[src/rtl/dma_csr_pkg.sv]
// Shared register map, reset values and APB slave state encoding for the
// dma_apb_csr register file.
package dma_csr_pkg;

    localparam logic [31:0] CTRL_OFFSET     = 32'h000;
    localparam logic [31:0] STATUS_OFFSET   = 32'h004;
    localparam logic [31:0] ERR_ADDR_OFFSET = 32'h008;
    localparam logic [31:0] INT_EN_OFFSET   = 32'h00C;

    localparam logic [31:0] DESC_BASE   = 32'h100;
    localparam logic [31:0] DESC_STRIDE = 32'h020;

    localparam logic [4:0] DESC_CFG_OFFSET     = 5'h00;
    localparam logic [4:0] DESC_SRC_OFFSET     = 5'h04;
    localparam logic [4:0] DESC_DST_OFFSET     = 5'h08;
    localparam logic [4:0] DESC_NUM_OFFSET     = 5'h0C;
    localparam logic [4:0] DESC_RD_JUMP_OFFSET = 5'h10;
    localparam logic [4:0] DESC_WR_JUMP_OFFSET = 5'h14;

    localparam logic [7:0] MAXBURST_RST = 8'h0F;

    typedef enum logic [1:0] {
        StIdle,
        StRdWait,
        StRdDone
    } apb_state_e;

endpackage

[src/rtl/dma_csr_desc_bank.sv]
// Register bank for one DMA descriptor: six fields, their write decode and
// a read mux that outputs zero when the address is not one of its fields.
module dma_csr_desc_bank import dma_csr_pkg::*; #(
    parameter int unsigned DescIdx    = 0,
    parameter int unsigned AddrWidth  = 32,
    parameter int unsigned BytesWidth = 32
) (
    input  logic                  clk_i,
    input  logic                  rst_i,
    input  logic [31:0]           addr_i,
    input  logic                  wr_en_i,
    input  logic [31:0]           wdata_i,
    output logic                  hit_o,
    output logic [31:0]           rdata_o,
    output logic                  enable_o,
    output logic                  read_mode_o,
    output logic                  write_mode_o,
    output logic [AddrWidth-1:0]  src_addr_o,
    output logic [AddrWidth-1:0]  dst_addr_o,
    output logic [BytesWidth-1:0] num_bytes_o,
    output logic [BytesWidth-1:0] rd_jump_o,
    output logic [BytesWidth-1:0] wr_jump_o
);

    localparam logic [31:0] BlockBase = DESC_BASE + DescIdx * DESC_STRIDE;

    logic [2:0]            cfg_q;
    logic [AddrWidth-1:0]  src_q, dst_q;
    logic [BytesWidth-1:0] num_q, rdj_q, wrj_q;
    logic                  in_blk;
    logic [4:0]            off;

    assign in_blk = (addr_i[31:5] == BlockBase[31:5]);
    assign off    = addr_i[4:0];

    always_comb begin
        hit_o   = 1'b0;
        rdata_o = '0;
        if (in_blk) begin
            unique case (off)
                DESC_CFG_OFFSET:     begin hit_o = 1'b1; rdata_o = {29'b0, cfg_q}; end
                DESC_SRC_OFFSET:     begin hit_o = 1'b1; rdata_o = 32'(src_q);     end
                DESC_DST_OFFSET:     begin hit_o = 1'b1; rdata_o = 32'(dst_q);     end
                DESC_NUM_OFFSET:     begin hit_o = 1'b1; rdata_o = 32'(num_q);     end
                DESC_RD_JUMP_OFFSET: begin hit_o = 1'b1; rdata_o = 32'(rdj_q);     end
                DESC_WR_JUMP_OFFSET: begin hit_o = 1'b1; rdata_o = 32'(wrj_q);     end
                default: ;
            endcase
        end
    end

    always_ff @(posedge clk_i or posedge rst_i) begin
        if (rst_i) begin
            cfg_q <= '0;
            src_q <= '0;
            dst_q <= '0;
            num_q <= '0;
            rdj_q <= '0;
            wrj_q <= '0;
        end else if (wr_en_i && hit_o) begin
            unique case (off)
                DESC_CFG_OFFSET:     cfg_q <= wdata_i[2:0];
                DESC_SRC_OFFSET:     src_q <= wdata_i[AddrWidth-1:0];
                DESC_DST_OFFSET:     dst_q <= wdata_i[AddrWidth-1:0];
                DESC_NUM_OFFSET:     num_q <= wdata_i[BytesWidth-1:0];
                DESC_RD_JUMP_OFFSET: rdj_q <= wdata_i[BytesWidth-1:0];
                DESC_WR_JUMP_OFFSET: wrj_q <= wdata_i[BytesWidth-1:0];
                default: ;
            endcase
        end
    end

    assign enable_o     = cfg_q[0];
    assign read_mode_o  = cfg_q[1];
    assign write_mode_o = cfg_q[2];
    assign src_addr_o   = src_q;
    assign dst_addr_o   = dst_q;
    assign num_bytes_o  = num_q;
    assign rd_jump_o    = rdj_q;
    assign wr_jump_o    = wrj_q;

endmodule

[src/rtl/dma_apb_csr.sv]
// APB3 register file in front of dma_core: global control/status, per-descriptor
// banks, start/err_clr pulses and a registered level interrupt.
module dma_apb_csr import dma_csr_pkg::*; #(
    parameter int unsigned DMA_ADDR_WIDTH  = 32,
    parameter int unsigned DMA_BYTES_WIDTH = 32,
    parameter int unsigned DMA_NUM_DESC    = 8,
    parameter int unsigned APB_ADDR_WIDTH  = 12
) (
    input  logic                                          clk,
    input  logic                                          rst,
    input  logic                                          psel,
    input  logic                                          penable,
    input  logic                                          pwrite,
    input  logic [APB_ADDR_WIDTH-1:0]                     paddr,
    input  logic [31:0]                                   pwdata,
    output logic [31:0]                                   prdata,
    output logic                                          pready,
    output logic                                          pslverr,
    output logic [DMA_NUM_DESC-1:0]                       csr_desc_enable,
    output logic [DMA_NUM_DESC-1:0]                       csr_desc_read_mode,
    output logic [DMA_NUM_DESC-1:0]                       csr_desc_write_mode,
    output logic [DMA_NUM_DESC-1:0][DMA_ADDR_WIDTH-1:0]   csr_desc_src_addr,
    output logic [DMA_NUM_DESC-1:0][DMA_ADDR_WIDTH-1:0]   csr_desc_dst_addr,
    output logic [DMA_NUM_DESC-1:0][DMA_BYTES_WIDTH-1:0]  csr_desc_num_bytes,
    output logic [DMA_NUM_DESC-1:0][DMA_BYTES_WIDTH-1:0]  csr_desc_read_jump_bytes,
    output logic [DMA_NUM_DESC-1:0][DMA_BYTES_WIDTH-1:0]  csr_desc_write_jump_bytes,
    output logic [7:0]                                    csr_dma_maxburst,
    output logic                                          csr_dma_start,
    output logic                                          csr_dma_err_clr,
    input  logic                                          csr_dma_done,
    input  logic                                          csr_dma_err,
    input  logic [1:0]                                    csr_dma_status,
    input  logic [1:0]                                    csr_dma_err_type,
    input  logic [DMA_ADDR_WIDTH-1:0]                     csr_dma_err_addr,
    output logic                                          irq
);

    apb_state_e  state_q;
    logic [31:0] prdata_q, rd_mux, addr;
    logic        rd_err_q;
    logic [7:0]  maxburst_q;
    logic [1:0]  int_en_q;
    logic        start_q, err_clr_q, done_d1_q, done_sticky_q, done_sticky_d, irq_q;
    logic        busy, wr_acc, rd_start, mapped, wr_err, bank_we, desc_hit;
    logic        hit_ctrl, hit_status, hit_err_addr, hit_int_en;
    logic [DMA_NUM_DESC-1:0]       bank_hit;
    logic [DMA_NUM_DESC-1:0][31:0] bank_rdata;
    logic        unused_bits;

    assign unused_bits = ^paddr[1:0];
    assign addr        = 32'({paddr[APB_ADDR_WIDTH-1:2], 2'b00});

    assign busy     = (csr_dma_status == 2'b01) || (csr_dma_status == 2'b10);
    assign wr_acc   = psel & penable & pwrite & (state_q == StIdle);
    assign rd_start = psel & penable & ~pwrite & (state_q == StIdle);

    assign hit_ctrl     = (addr == CTRL_OFFSET);
    assign hit_status   = (addr == STATUS_OFFSET);
    assign hit_err_addr = (addr == ERR_ADDR_OFFSET);
    assign hit_int_en   = (addr == INT_EN_OFFSET);
    assign desc_hit     = |bank_hit;
    assign mapped       = hit_ctrl | hit_status | hit_err_addr | hit_int_en | desc_hit;

    // CTRL writes while busy are flagged but still carry ERR_CLR through.
    assign wr_err  = ~mapped | (busy & (hit_ctrl | desc_hit));
    assign bank_we = wr_acc & ~busy;

    for (genvar i = 0; i < DMA_NUM_DESC; i++) begin : g_desc
        dma_csr_desc_bank #(
            .DescIdx    (i),
            .AddrWidth  (DMA_ADDR_WIDTH),
            .BytesWidth (DMA_BYTES_WIDTH)
        ) u_bank (
            .clk_i        (clk),
            .rst_i        (rst),
            .addr_i       (addr),
            .wr_en_i      (bank_we),
            .wdata_i      (pwdata),
            .hit_o        (bank_hit[i]),
            .rdata_o      (bank_rdata[i]),
            .enable_o     (csr_desc_enable[i]),
            .read_mode_o  (csr_desc_read_mode[i]),
            .write_mode_o (csr_desc_write_mode[i]),
            .src_addr_o   (csr_desc_src_addr[i]),
            .dst_addr_o   (csr_desc_dst_addr[i]),
            .num_bytes_o  (csr_desc_num_bytes[i]),
            .rd_jump_o    (csr_desc_read_jump_bytes[i]),
            .wr_jump_o    (csr_desc_write_jump_bytes[i])
        );
    end

    always_comb begin
        rd_mux = '0;
        if (hit_ctrl)     rd_mux = {16'h0, maxburst_q, 8'h0};
        if (hit_status)   rd_mux = {26'h0, csr_dma_err_type, csr_dma_err, done_sticky_q,
                                    csr_dma_status};
        if (hit_err_addr) rd_mux = 32'(csr_dma_err_addr);
        if (hit_int_en)   rd_mux = {30'h0, int_en_q};
        for (int unsigned i = 0; i < DMA_NUM_DESC; i++) begin
            rd_mux = rd_mux | bank_rdata[i];
        end
    end

    // A fresh done edge beats a simultaneous W1C.
    assign done_sticky_d = (csr_dma_done & ~done_d1_q) |
                           (done_sticky_q & ~(wr_acc & hit_status & pwdata[2]));

    always_ff @(posedge clk or posedge rst) begin
        if (rst) begin
            state_q       <= StIdle;
            prdata_q      <= '0;
            rd_err_q      <= 1'b0;
            maxburst_q    <= MAXBURST_RST;
            int_en_q      <= '0;
            start_q       <= 1'b0;
            err_clr_q     <= 1'b0;
            done_d1_q     <= 1'b0;
            done_sticky_q <= 1'b0;
            irq_q         <= 1'b0;
        end else begin
            done_d1_q     <= csr_dma_done;
            done_sticky_q <= done_sticky_d;
            irq_q         <= (done_sticky_q & int_en_q[0]) | (csr_dma_err & int_en_q[1]);
            start_q       <= wr_acc & hit_ctrl & ~busy & pwdata[0];
            err_clr_q     <= wr_acc & hit_ctrl & pwdata[1];
            if (wr_acc && hit_ctrl && !busy) maxburst_q <= pwdata[15:8];
            if (wr_acc && hit_int_en)        int_en_q   <= pwdata[1:0];
            unique case (state_q)
                StIdle: begin
                    if (rd_start) begin
                        state_q  <= StRdWait;
                        prdata_q <= rd_mux;
                        rd_err_q <= ~mapped;
                    end
                end
                StRdWait: state_q <= StRdDone;
                StRdDone: begin
                    state_q  <= StIdle;
                    prdata_q <= '0;
                    rd_err_q <= 1'b0;
                end
                default: state_q <= StIdle;
            endcase
        end
    end

    assign prdata           = prdata_q;
    assign pready           = wr_acc | (state_q == StRdWait);
    assign pslverr          = (wr_acc & wr_err) | ((state_q == StRdWait) & rd_err_q);
    assign csr_dma_maxburst = maxburst_q;
    assign csr_dma_start    = start_q;
    assign csr_dma_err_clr  = err_clr_q;
    assign irq              = irq_q;

endmodule

[config.mk]
export PLATFORM = asap7
export DESIGN_NAME = dma_apb_csr
export DESIGN_NICKNAME = d
export VERILOG_FILES = /design/src/rtl/dma_csr_pkg.sv /design/src/rtl/dma_csr_desc_bank.sv /design/src/rtl/dma_apb_csr.sv
export SDC_FILE = /design/constraint.sdc
export NUM_CORES = 2
export LEC_CHECK = 0
export ABC_AREA = 1
export BUFFER_PORTS_ARGS = -buffer_cell BUFx4_ASAP7_75t_R
export CORE_MARGIN = 0.75
export CORE_UTILIZATION = 40
export CORNER = BC
export DETAILED_ROUTE_END_ITERATION = 10
export GPL_ROUTABILITY_DRIVEN = 1
export GPL_TIMING_DRIVEN = 0
export HOLD_SLACK_MARGIN = 5.0
export PLACE_DENSITY = 0.59
export SYNTH_ARGS = -nofsm -noshare
export SYNTH_HDL_FRONTEND = slang
export SYNTH_SLANG_ARGS = --single-unit
[constraint.sdc]
# times in ps, capacitances in fF
create_clock -name clk -period 6310 [get_ports clk]
set_input_delay 315.5 -clock clk [delete_from_list [all_inputs] [get_ports clk]]
set_output_delay 315.5 -clock clk [all_outputs]
set_load 2 [all_outputs]
# Yosys cells after proc, flatten, opt, wreduce, memory -nomap -nowiden
# Cells that the tools add are included.
# op_classes
eq_ne	21
muxes	35
bitwise_logic	42
n_reduce_logical	68
# ops
operator	count
$pmux W32 S6	8
$mux W32	12
$or A32 B32 Y32	8
$reduce_and A2 Y1	49
$pmux W32 S2	1
$eq A7 B4 Y1 const B	8
$logic_not A32 Y1	1
$eq A10 B2 Y1 const B	2
$and A1 B1 Y1	19
$mux W16	1
$logic_and A1 B1 Y1	11
$eq A10 B1 Y1 const B	1
$mux W1	10
$or A1 B1 Y1	10
$reduce_or A8 Y1	1
$eq A3 B2 Y1 const B	2
$eq A3 B3 Y1 const B	2
$reduce_or A6 Y1	1
$logic_not A5 Y1	1
$not A1 Y1	5
$eq A2 B1 Y1 const B	2
$eq A2 B2 Y1 const B	2
$pmux W2 S2	1
$eq A3 B1 Y1 const B	1
other kinds (7)	7
# word_totals
regBits	1354
in_bits	87
out_inout_bits	1349
wordCells	224

# Longest topological paths before layout
# logic_depth
depth_word	15
mapped_depth	13

# Hierarchy
# Synthesis repeated with hierarchy kept, for this count alone.
# unflattened
cells_unflattened	10086
area_unflattened_um2	1395.175
# by_module_without_submodules
module	instances	cells_each	area_each_um2	seq_area_each_um2
dma_csr_desc_bank (g_desc[1].u_bank ...)	3	1205	167.685	61.790
dma_csr_desc_bank (g_desc[3].u_bank ...)	3	1205	167.641	61.790
dma_csr_desc_bank (g_desc[0].u_bank)	1	1205	167.860	61.790
dma_csr_desc_bank (g_desc[7].u_bank)	1	1205	167.845	61.790
dma_apb_csr	1	446	53.494	18.954

# Worst setup path before layout
# Ideal clock, no wire load.
# synth_timing
path_kind	in2out
start	input port paddr[3]
end	output port pslverr
arrival_ps	468.2
t_required_ps	5994.5
slack_ps	5526.3
path_stages	9
path_cell_list	NAND2x1 -> AND3x1 -> NAND2x1 -> BUFx2 -> NAND2x1 -> AO21x1 -> OA21x2 -> OAI21x1 -> NAND2x1
# synth_via
elab_chain_cells	10
elab_cells_between_ends	31
# synth_lines
item	line_no	rtl
start: declaration	dma_apb_csr.sv:14	input logic [APB_ADDR_WIDTH-1:0] paddr,
$eq A3 B1 Y1, or another cell as far along	dma_csr_desc_bank.sv:40	unique case (off)
$reduce_or A6 Y1 (no line)	n/a	
$mux W1	dma_csr_desc_bank.sv:40	
$mux W1	dma_csr_desc_bank.sv:39	if (in_blk) begin
$reduce_or A8 Y1	dma_apb_csr.sv:61	assign desc_hit = |bank_hit;
$or A1 B1 Y1 (on tied branches)	dma_apb_csr.sv:65, dma_apb_csr.sv:62	
$and A1 B1 Y1 / $not A1 Y1 (equally long branches)	dma_apb_csr.sv:65	assign wr_err = ~mapped | (busy & (hit_ctrl | desc_hit));
$or A1 B1 Y1 (*)	dma_apb_csr.sv:65	
$and A1 B1 Y1 (*)	dma_apb_csr.sv:149	assign pslverr = (wr_acc & wr_err) | ((state_q == StRdWait) & rd_err_q);
$or A1 B1 Y1 (*)	dma_apb_csr.sv:149	
end: declaration	dma_apb_csr.sv:18	output logic pslverr,
# Every way passes the cells marked *; elsewhere a longest branch is shown, timed or not.

# Final worst setup path
# layout_timing
start	input port paddr[11]
end	output port pslverr
# layout_via
elab_chain_cells	9
elab_cells_between_ends	31
# layout_lines
item	line_no	rtl
$logic_not A32 Y1 / $eq A10 B1 Y1 (equally long branches)	dma_apb_csr.sv:57, dma_apb_csr.sv:58	
$or A1 B1 Y1 (4 in series)	dma_apb_csr.sv:62	assign mapped = hit_ctrl | hit_status | hit_err_addr | hit_int_en | desc_hit;
$not A1 Y1	dma_apb_csr.sv:65	
$or A1 B1 Y1 (*)	dma_apb_csr.sv:65	
$and A1 B1 Y1 (*)	dma_apb_csr.sv:149	
$or A1 B1 Y1 (*)	dma_apb_csr.sv:149	
# Marked as above.

==> flow_metrics.tcl <==
set metrics [dict create \
    worst_setup_hold_path_clk_slew_ps 13 \
    fin_nets 10900 \
    seq_area_frac_synth_pct 47.3 \
    highest_layer "M7" \
    stdcell_area_mm2 0.00136 \
    cts_root_buf "BUFx16f" \
    start_util_pct 40.2 \
    yosysMostFrequentCell "NOR2x1" \
    netlist_top_cells_area "DFFASRHQNx1 47%, NOR2x1 13%, AO21x1 11%, NAND3x1 6.0%, INVx1 5.7%" \
    cts_buffers 76 \
    cts_max_level 3 \
    worst_clock_skew_ps 11.9 \
    cp_cell_sequence "BUFx4 -> NOR2x2 -> NAND2x2 -> NOR2x1 -> NAND2x1 -> BUFx2 -> NAND2x1 -> AO21x1 -> NOR3x1 -> OAI21x1 -> NAND2x1 -> BUFx4" \
    tightest_slew_ps 194 \
    syn2layout_area_growth_pct 24.9 \
    m2_length_um 17500 \
    drt_first_pass_iters 6 \
    critPathRequiredTime_ps 5995 \
    wl_um 61800 \
    drive_above_1_share_pct 20.7 \
    path_class "in -> out" \
    whs_path_depth 1 \
    hold_end "done_sticky_q" \
    drt-initial-drc-count 2879 \
    clock_sinks 1354 \
    postSynth.asyncResetShare_pct 100 \
    period_share_pct 14.2 \
    final_max_slew_viol_count 0 \
    yosysTopAreaCellShare_pct 47.3 \
    fin_setup_tns_ps 0 \
    ys_ff_latch 1354 \
    cpMaxStageDelayCell "BUFx2" \
    reg2reg_depth 8 \
    worst-path-max-fanout 10 \
    ys_warn_count 1 \
    grt_max_degree 59 \
    dieArea_mm2 0.00287 \
    clock_path_buffers 3 \
    slowest_delay_ps 48 \
    hold_start "done_d1_q" \
    rsz0062_at_grt "false" \
    die_h_um 53.6 \
    vias_per_cell 8.89 \
    yosys-top-cells-count "1571 x NOR2x1, 1406 x INVx1, 1354 x DFFASRHQNx1" \
    final_antenna_net_count 0 \
    vdd.ir_drop.worst_mv 0.284 \
    m3_length_um 27800 \
    netlist_instances 7912 \
    post_cts_resize_count 0 \
    end_kind "output pin" \
    worstReg2RegEnd "g_desc[7].u_bank.rd_jump_o[10]" \
    synth-main-ff-cell "DFFASRHQNx1" \
    postCtsSetupRepairBufs 0 \
    num_io_pins 1436 \
    wl_m4_um 12300 \
    status "finished, final reports clean" \
    grt_pass1_vias 77600 \
    cts_tree "built" \
    overflow 0 \
    dp.final_hpwl_um 47600 \
    reg2reg_from "state_q[0]" \
    cp-start-kind "input port" \
    grt_pass1_wl_um 76100 \
    max_cap_viol_count 0 \
    leakagePower_nw 763 \
    post_dp_cell_area_mm2 0.00132 \
    fin_util_pct 50.2 \
    route.vias.total 102000 \
    antenna_cells 0 \
    worst_path_most_repeated_cell "NAND2x1" \
    ys_types 36 \
    arrival_ps 580 \
    place.gp.congestion 0.688 \
    die_x_um 53.6 \
    synthesis.area_per_instance_um2 0.137 \
    yosys.area.top_type "DFFASRHQNx1" \
    slew-limit-headroom_pct 39.5 \
    r2r_slack_ps 5935 \
    hold_viol_final 0 \
    fin_crit_ps 896 \
    netlist_area_mm2 0.00109 \
    fmax_mhz 1120 \
    hold_class "reg -> reg" \
    total_power_uw 555 \
    rows 192 \
    wl_per_cell_um 5.40 \
    finalSetupViolations 0 \
    cts_hold_buffers 0 \
    clock_latency_ps 87 \
    power_density_mw_per_mm2 410 \
    place.port_buffers 1428 \
    core_mm2 0.00270 \
    drc_errors 0 \
    grt_use_total_pct 24.7 \
]
## kinds of logic after synthesis
logic type / count (synthesis) / synth area share, %
other: 1 / 0.00403
AND/OR/NAND/NOR: 2583 / 24.2
flip-flops: 1354 / 47.3
AO/OA/AOI/OAI: 1975 / 18.5
XOR/XNOR: 1 / 0.0148
buffers and inverters: 1998 / 9.95
## critical path: cells and delay by family
family	cells	cell delay (ps)
compound gates	2	39
simple gates	7	121
buf+inv	3	88
## placed cells by master (no fill, tap or decap), drive strengths merged, types with 146 or more instances in the layout
cell	count
DFFASRHQN	1354
TIEHI	1354
BUF	2147
AO21	1316
INV	1438
OAI21	216
NOR2	1574
OAI22	146
NAND2	450
NAND3	404
## how the worst max path moves through the flow
stage / startpoint / endpoint / slack, ps / depth (start not counted)
floorplan: rst / csr_dma_maxburst[0] / 2514 / 1
global placement: rst / csr_dma_maxburst[2] / 1641 / 2
global route: paddr[10] / pslverr / 5416 / 12
detailed placement: paddr[11] / pslverr / 5426 / 12
CTS: paddr[11] / pslverr / 5426 / 12
finish: paddr[11] / pslverr / 5414 / 12
## layer usage
layer / GRT usage [%] / vias to the layer above
M7: 0.276 / -
M6: 0.414 / 28
M5: 9.16 / 99
M4: 17.3 / 1977
M3: 47.1 / 13100
M2: 48.4 / 57400
M1: - / 29100
## registers in the layout (all words and copies together), names as in the netlist
name and cells:
g_desc.u_bank.rd_jump_o 256, irq 1, g_desc.u_bank.src_addr_o 256, int_en_q 2
g_desc.u_bank.cfg_q 24, state_q 2, done_d1_q 1, csr_dma_err_clr 1
g_desc.u_bank.num_bytes_o 256, csr_dma_start 1, prdata 32, g_desc.u_bank.wr_jump_o 256
csr_dma_maxburst 8, g_desc.u_bank.dst_addr_o 256, rd_err_q 1, done_sticky_q 1
## where the power goes
part / internal, mW / leakage [nW] / switching, mW / total, mW
sequential: 0.188 / 140 / 0.000418 / 0.189
combinational: 0.0104 / 584 / 0.0503 / 0.0613
clock: 0.176 / 39.5 / 0.129 / 0.305
total: 0.375 / 763 / 0.180 / 0.555
## stage by stage
| stage | hold slack, ps | setup slack [ps] | instances |
|---|---|---|---|
| CTS | 41.5 | 5426 | 11400 |
| finish | 41.9 | 5414 | 11400 |
| global route | 42.5 | 5416 | 11400 |
| floorplan | 40.3 | 2514 | 9265 |
| global placement | 41.1 | 1641 | 11300 |
| detailed placement | 41.0 | 5426 | 11300 |
## area by class of cell
type | instances | area [um^2]
Inverter | 1413 | 62.0
Clock inverter | 25 | 2.39
Fill cell | 14600 | 1340
Tap cell | 578 | 16.9
Buffer | 585 | 46.2
Clock buffer | 107 | 37.0
Sequential cell | 1354 | 513
Multi-Input combinational cell | 4559 | 464
Timing Repair Buffer | 1455 | 154
Tie cell | 1354 | 59.2
Power figures use the tool's default switching activity.
